`src/rtl/seq_divider.sv`:
```
// seq_divider: iterative radix-2 restoring divider for RV32M DIV/DIVU/REM/REMU.
// One trial subtraction per cycle, XLEN cycles per operation plus one cycle to
// sign-fix and register the result. Valid/ready handshake on both sides.
// Optional build macro: DIV_EARLY_OUT_EN -- divide-by-zero and signed overflow
// skip the iteration loop and complete one edge after the accept edge.
module seq_divider #(
  parameter int unsigned XLEN = 32
) (
  input  logic            clk,
  input  logic            rst,
  input  logic            in_valid,
  output logic            in_ready,
  input  logic [1:0]      op,
  input  logic [XLEN-1:0] a,
  input  logic [XLEN-1:0] b,
  output logic            out_valid,
  input  logic            out_ready,
  output logic [XLEN-1:0] result,
  output logic            busy
);

  localparam int unsigned CW = $clog2(XLEN);

  localparam logic [1:0] S_IDLE = 2'd0;
  localparam logic [1:0] S_RUN  = 2'd1;
  localparam logic [1:0] S_DONE = 2'd2;

`ifdef DIV_EARLY_OUT_EN
  localparam bit EARLY_OUT = 1'b1;
`else
  localparam bit EARLY_OUT = 1'b0;
`endif

  localparam logic [XLEN-1:0] MIN_NEG  = {1'b1, {(XLEN-1){1'b0}}};
  localparam logic [XLEN-1:0] ALL_ONES = {XLEN{1'b1}};

  // Two's complement negation in XLEN bits.
  function automatic logic [XLEN-1:0] neg(input logic [XLEN-1:0] x);
    return ~x + XLEN'(1);
  endfunction

  logic [1:0]      state, state_next;
  logic [CW-1:0]   count;
  logic [XLEN-1:0] rem, quo, dvs, a_q;
  logic [1:0]      op_q;
  logic            sign_a, sign_b, div_zero, ovf;

  logic            accept_c;
  logic            signed_in_c;
  logic            b_zero_c;
  logic            ovf_in_c;
  logic            early_c;
  logic [XLEN:0]   rem_sh_c;
  logic [XLEN:0]   trial_c;
  logic [XLEN-1:0] final_c;

  // Accept conditions and corner-case detection on the incoming request.
  always_comb begin
    accept_c    = (state == S_IDLE) && in_valid;
    signed_in_c = ~op[0];
    b_zero_c    = (b == '0);
    ovf_in_c    = signed_in_c && (a == MIN_NEG) && (b == ALL_ONES);
    early_c     = EARLY_OUT && (b_zero_c || ovf_in_c);
  end

  // One restoring step: shift in next dividend bit and trial-subtract divisor.
  always_comb begin
    rem_sh_c = {rem, quo[XLEN-1]};
    trial_c  = rem_sh_c - {1'b0, dvs};
  end

  // Sign-fix the raw quotient/remainder and apply the RISC-V corner results.
  always_comb begin
    final_c = '0;
    if (div_zero) begin
      final_c = op_q[1] ? a_q : ALL_ONES;
    end else if (ovf) begin
      final_c = op_q[1] ? '0 : MIN_NEG;
    end else if (op_q[1]) begin
      final_c = sign_a ? neg(rem) : rem;
    end else begin
      final_c = (sign_a ^ sign_b) ? neg(quo) : quo;
    end
  end

  // State register.
  always_ff @(posedge clk or posedge rst) begin
    if (rst) begin
      state <= S_IDLE;
    end else begin
      state <= state_next;
    end
  end

  // Next-state logic.
  always_comb begin
    state_next = state;
    case (state)
      S_IDLE: begin
        if (accept_c) begin
          state_next = early_c ? S_DONE : S_RUN;
        end
      end
      S_RUN: begin
        if (count == CW'(XLEN - 1)) begin
          state_next = S_DONE;
        end
      end
      S_DONE: begin
        if (out_valid && out_ready) begin
          state_next = S_IDLE;
        end
      end
      default: state_next = S_IDLE;
    endcase
  end

  // Registered handshake status derived from the next state.
  always_ff @(posedge clk or posedge rst) begin
    if (rst) begin
      in_ready <= 1'b1;
      busy     <= 1'b0;
    end else begin
      in_ready <= (state_next == S_IDLE);
      busy     <= (state_next != S_IDLE);
    end
  end

  // Operand capture and iteration datapath.
  always_ff @(posedge clk or posedge rst) begin
    if (rst) begin
      count    <= '0;
      rem      <= '0;
      quo      <= '0;
      dvs      <= '0;
      a_q      <= '0;
      op_q     <= '0;
      sign_a   <= 1'b0;
      sign_b   <= 1'b0;
      div_zero <= 1'b0;
      ovf      <= 1'b0;
    end else if (accept_c) begin
      op_q     <= op;
      sign_a   <= signed_in_c & a[XLEN-1];
      sign_b   <= signed_in_c & b[XLEN-1];
      a_q      <= a;
      div_zero <= b_zero_c;
      ovf      <= ovf_in_c;
      dvs      <= (signed_in_c & b[XLEN-1]) ? neg(b) : b;
      quo      <= (signed_in_c & a[XLEN-1]) ? neg(a) : a;
      rem      <= '0;
      count    <= '0;
    end else if (state == S_RUN) begin
      rem   <= trial_c[XLEN] ? rem_sh_c[XLEN-1:0] : trial_c[XLEN-1:0];
      quo   <= {quo[XLEN-2:0], ~trial_c[XLEN]};
      count <= count + CW'(1);
    end
  end

  // Result register: loaded on the first DONE cycle, held until consumed.
  always_ff @(posedge clk or posedge rst) begin
    if (rst) begin
      out_valid <= 1'b0;
      result    <= '0;
    end else if (state == S_DONE) begin
      if (!out_valid) begin
        out_valid <= 1'b1;
        result    <= final_c;
      end else if (out_ready) begin
        out_valid <= 1'b0;
      end
    end
  end

endmodule
```
`config.mk`:
```
export PLATFORM = asap7
export DESIGN_NAME = seq_divider
export DESIGN_NICKNAME = d
export VERILOG_FILES = /design/src/rtl/seq_divider.sv
export SDC_FILE = /design/constraint.sdc
export NUM_CORES = 1
export LEC_CHECK = 0
export ABC_AREA = 0
export CAP_MARGIN = 20
export CORE_MARGIN = 1.5
export CORE_UTILIZATION = 50
export CORNER = TC
export DETAILED_ROUTE_END_ITERATION = 16
export DONT_BUFFER_PORTS = 1
export HOLD_SLACK_MARGIN = 15.0
export PLACE_DENSITY = 0.68
export SYNTH_ARGS = -nofsm -noshare
export SYNTH_HDL_FRONTEND = slang
export SYNTH_SLANG_ARGS = --single-unit
```
`constraint.sdc`:
```
# times in ps, capacitances in fF
create_clock -name clk -period 1110 [get_ports clk]
set_input_delay 111 -clock clk [delete_from_list [all_inputs] [get_ports clk]]
set_output_delay 111 -clock clk [all_outputs]
set_load 10 [all_outputs]
```
; Word-level counts from Yosys, hierarchy flattened
; Cells that the tools add are included.
[classes]
n_addsub = 6
n_eq_ne = 5
muxes = 22
bitwise_logic = 10
n_reduce_logical = 10
[op_table]
columns = operator, count
row1 = 2-to-1 mux 32 bit, 14
row2 = "adder 32 x 1 -> 32 bit, second input constant", 4
row3 = inverter 32 bit, 4
row4 = "equality test 32 bit, second input constant", 2
row5 = subtractor 33 x 32 -> 33 bit, 1
row6 = zero test 32 bit, 1
row7 = 2-to-1 mux 5 bit, 2
row8 = 2-to-1 mux 2 bit, 3
row9 = case mux 2 bit (3 select lines), 1
row10 = "adder 5 x 1 -> 5 bit, second input constant", 1
row11 = "equality test 5 bit, second input constant", 1
row12 = logical AND 1 bit, 4
row13 = zero test 2 bit, 2
row14 = nonzero test 2 bit, 2
row15 = inverter 1 bit, 3
row16 = bitwise AND 1 bit, 2
row17 = "equality test 2 x 1 -> 1 bit, second input constant", 1
row18 = "equality test 2 bit, second input constant", 1
row19 = 2-to-1 mux 1 bit, 2
row20 = AND reduction 2 bit, 1
row21 = XOR 1 bit, 1
[totals]
reg_bits = 176
in_bits = 70
out_inout_bits = 35
elab_cells = 68

; Longest topological paths before layout
[depth]
depth_word = 6
ltp_mapped = 15
ltp_nobuf = 13

; Worst setup path after synthesis
; OpenSTA, ideal clock, no wires.
[synth_path]
path_type = input port to flip-flop
start = in b[4]
end = reg dvs[25]
setup_ps = 18.8
t_arrival_ps = 534.3
t_required_ps = 1091.2
path_slack_ps = 556.8
stages = 11
path_buffers = 1
path_cell_list = OR5x1 -> OR4x1 -> OR3x1 -> OR3x1 -> OR3x1 -> OR3x1 -> OR4x1 -> BUFx2 -> OA21x2 -> XOR2x2 -> OA21x2
[synth_between]
elab_chain_len = 3
[synth_rtl]
columns = item, line_no
row1 = from (decl), 15  ; input logic [XLEN-1:0] b,
row2 = inverter 32 bit, 39  ; return ~x + XLEN'(1);
row3 = adder 32 x 1 -> 32 bit, 39
row4 = 2-to-1 mux 32 bit, 149  ; dvs <= (signed_in_c & b[XLEN-1]) ? neg(b) : b;
row5 = to (signal assigned), 149
row6 = to (decl), 44  ; logic [XLEN-1:0] rem, quo, dvs, a_q;
; No other way between the ends.
; A chain may end at the register's enable or synchronous reset.

; Worst setup path after layout
[layout_path]
start = reg rem[0]
end = reg rem[31]
[layout_between]
elab_chain_len = 4
[layout_rtl]
columns = item, line_no
row1 = from (decl), 44
row2 = from (signal assigned), 154  ; rem <= trial_c[XLEN] ? rem_sh_c[XLEN-1:0] : trial_c[XLEN-1:0];
row3 = subtractor 33 x 32 -> 33 bit, 69  ; trial_c = rem_sh_c - {1'b0, dvs};
row4 = 2-to-1 mux 32 bit, 154
row5 = 2-to-1 mux 32 bit, 153  ; end else if (state == S_RUN) begin
row6 = 2-to-1 mux 32 bit, 142  ; end else if (accept_c) begin
; No other way between the ends. The select of a mux whose other input is x is not followed.

==> impl_summary.md <==
Worst setup path
The delay of the slowest cell on the worst path is 118 ps. The worst setup path is of the reg -> reg kind. The slowest cell on the critical path is NOR2x1_ASAP7_75t_R. The buffers plus inverters on the worst setup path is 2.

In this run the worst path has a maximum fanout of 22. STA classifies the critical path endpoint as a register. The cell family contributing the most delay on the critical path is simple AND/OR/NAND/NOR gates. The endpoint arrival time on the critical path is 692 ps.

Setup slack on the worst reg-to-reg path comes out at 497 ps. At the worst endpoint, the required time is 1189 ps. Traced cell by cell, the critical path runs through INVx1, FAx1, INVx1, MAJx2, AOI211x1, NOR2x1, OA31x2, AO21x1, NOR3x1, NOR2x1, AO32x1, OR3x1. STA classifies the critical path startpoint as a register.

Pwr
The ratio of total power to cell area is 8100 mW/mm^2. The leakage component of the power is 151.0 nW. Across the VDD grid, the largest voltage drop is 2368 uV.

Total power for the finished layout comes to 1.731 mW.

Synthesis
Of the total synthesized cell area, the portion taken by full adders, half adders and majority gates is 0.01519. In this run, distinct cell masters in the synthesized netlist total 36. The register bit total from synthesis is 175. After synthesis, the mean cell area works out to 0.1327 um^2.

The dominant register cell in the synthesized netlist is DFFASRHQNx1_ASAP7_75t_R. Of the total synthesized cell area, the portion taken by AND, OR, NAND and NOR gates is 0.1856. After synthesis the cells add up to 203.4 um^2.

The post-synthesis compound-gate area fraction came to 0.2755. After synthesis, the largest family of logic cells by area is compound AO/OA/AOI/OAI gates. For this run, the number of Yosys warnings is 1.

For this run, the register share of the synthesized area comes to 0.3261. For this run, asynchronously set or reset flops after synthesis account for 1.000. The XOR/XNOR share of the synthesized area is 0.1340.

The number of standard cells after synthesis is 1533.

GRT
For this run, the total global-route usage over all layers was measured as 0.1035. The first global-routing pass estimated 7134 um of wire. Entering global routing, the biggest net connects 105 pins.

For this run the aggregate overflow at the end of global routing stands at 0. The number of global-route vias before repair is 12927.

Cells and area
The area occupied by registers is 66.34 um^2. The number of cells in the finished layout apart from fillers is 1789. Compared with the post-synthesis result, the final layout area differs by 5.060%. Summing all multi-input logic gate instances after layout gives 124.2 um^2. After routing the design area is 213.7 um^2.

The number of nets in the layout is 1699. The repair_antennas step left the layout with diodes totalling 0. The library cells used most frequently in the layout, excluding fill and tap cells, are DFFASRHQNx1_ASAP7_75t_R, TIEHIx1_ASAP7_75t_R, AO21x1_ASAP7_75t_R.

Of the cells placed in the final design, the portion with a size suffix greater than 1 is 0.3553. Counting the fill cells in the layout gives 2128.

Timing
For the pin with the worst max-slew slack, the measured transition is 262.6 ps. The worst-case headroom to the max-slew limit is 0.1794. The worst path in the final design needs a cycle of 613.0 ps, including I/O delays and setup.

The total count of max-transition violations in the final report came to 0. The final critical-path share of the clock period is 0.5523. The number of hold violations in the final report was 0. Setup repair after global routing left no endpoint under its margin. The final number of setup-violating endpoints is 0.

The total negative slack for setup checks is 0 ps. Static timing analysis puts the maximum clock frequency at 1631 MHz. The worst clock skew is 7.225 ps.

On the final layout, the worst hold slack is 24.75 ps.

Floorplanning
The total area inside the core boundary comes to 402.4 um^2. The number of top-level pins is 105. The standard-cell row count is 74. For this configuration, the core starts out at a cell density of 0.5055. The floorplan die height is 23.17 um. Measured along the x axis, the die boundary spans 23.17 um. The die covers 536.9 um^2.

Clock tree
The clock latency reported for the late side of the worst-skew pair is 90 ps. Buffers inserted during clock tree synthesis total 17. For this design, the CTS-stage hold fixing added 0 buffers. Counting every sink on the clock net gives 175. The number of gates resized after cts is 0. The number of setup buffers added after CTS is 0.

The CTS tree is done. The clock tree synthesis step divided the H-tree into 4 levels. The root buffer cell chosen for the clock tree is BUFx4_ASAP7_75t_R. Clock-pin slew was measured on the worst setup and hold paths at 24 ps. The number of buffers on the longest clock path is 2.

Hold path
The path type of the worst min-delay path is in -> reg.

Detailed routing
The wire length reported by the detailed router is 4656 um. The total length of routed M4 wires is 453 um. The number of search-and-repair iterations in the first detailed-routing pass is 4. The remaining design rule violation count is 0. The final antenna-violating net count is 0. After the first detailed-routing iteration, the DRC count stood at 384.

The total length of routed M3 wires is 2341 um. Dividing the detail-routed via count by the number of cells gives 8.263. The M2 wire length is 1696 um. The total via count in the routed design is 14782.

Dividing the detail-routed wire length by the instance count gives 2.603 um.

Place
At the end of routability-driven placement, the weighted congestion stood at 0.5936. Counting tap cells, the placed design contains a total of 1757 instances. In this run the cell area measured after placement is 208.5 um^2. The count of buffers inserted at the top-level ports is 0. The placed wire-length estimate after detailed placement is 3370 um.

Job
The tool flagged a number of max-cap violations equal to 0.

Run status
The run finished with clean final reports.
## layer usage
| layer | part of all wire | vias up | global-route usage |
|---|---|---|---|
| M1 | - | 5357 | - |
| M2 | 0.36 | 8385 | 0.2395 |
| M3 | 0.50 | 913 | 0.2143 |
| M4 | 0.097 | 125 | 0.02676 |
| M5 | 0.035 | 2 | 0.02315 |
| M6 | 0.00043 | 0 | 0 |
| M7 | 0 | - | 0 |
## worst reg2reg max path, stage by stage, from the launching register on
cell and delay [ps]:
DFFASRHQNx1_ASAP7_75t_R 85, INVx1_ASAP7_75t_R 32, FAx1_ASAP7_75t_R 36, INVx1_ASAP7_75t_R 17, MAJx2_ASAP7_75t_R 32, AOI211x1_ASAP7_75t_R 18
NOR2x1_ASAP7_75t_R 30, OA31x2_ASAP7_75t_R 37, AO21x1_ASAP7_75t_R 30, NOR3x1_ASAP7_75t_R 70, NOR2x1_ASAP7_75t_R 122, AO32x1_ASAP7_75t_R 65
OR3x1_ASAP7_75t_R 30
## through the flow
stage / setup slack, ps / utilization
finish: 497.0 / 0.5311
global route: 469.1 / 0.5311
CTS: 503.0 / 0.5311
detailed placement: 511.7 / 0.5182
global placement: 517.4 / 0.5182
floorplan: 334.0 / -
## flip-flops by register name, indices dropped and copies added (netlist names)
signal,count
sign_b,1
result,32
busy,1
out_valid,1
a_q,32
div_zero,1
dvs,32
rem,32
op_q,1
in_ready,1
ovf,1
state,2
count,5
sign_a,1
quo,32
## where the power goes
| group | switching [mW] | internal (mW) |
|---|---|---|
| logic | 0.517 | 0.623 |
| registers | 0.123 | 0.318 |
| clock network | 0.0790 | 0.0709 |
| total | 0.719 | 1.01 |
## synthesized netlist by cell type, drive strengths merged, types with 44 or more instances
library cell | count | share of area
XNOR2 | 129 | 0.10
AOI21 | 53 | 0.030
OA211 | 69 | 0.040
OA21 | 145 | 0.073
AND2 | 83 | 0.036
INV | 118 | 0.025
OR3 | 58 | 0.025
OR2 | 44 | 0.019
DFFASRHQN | 175 | 0.33
BUF | 106 | 0.038
NAND2 | 98 | 0.042
AO21 | 157 | 0.068
AND3 | 60 | 0.026
## final timing paths
path	to	startpoint	depth (start not counted)
worst max register to register	rem[31]	rem[0]	12
worst min-delay path	a_q[19]	a[19]	1
min in group asynchronous	dvs[3]	rst	1
worst min register to register	result[6]	result[6]	1
worst max-delay path	rem[31]	rem[0]	12
max in group asynchronous	in_ready	rst	2
## cells by family after synthesis
kind of cell             after synthesis
AND/OR/NAND/NOR                      416
other                                  1
flip-flops                           175
buffers and inverters                224
XOR/XNOR                             170
AO/OA/AOI/OAI                        524
adder cells (fa/ha/maj)               23
## layout make-up
type | instances | area share
Clock buffer | 18 | 0.01610
Clock inverter | 14 | 0.008254
Inverter | 118 | 0.02442
Multi-Input combinational cell | 1133 | 0.5810
Sequential cell | 175 | 0.3104
Tap cell | 148 | 0.02019
Tie cell | 175 | 0.03581
Timing Repair Buffer | 8 | 0.003820
(Power assumes the default switching activity.)
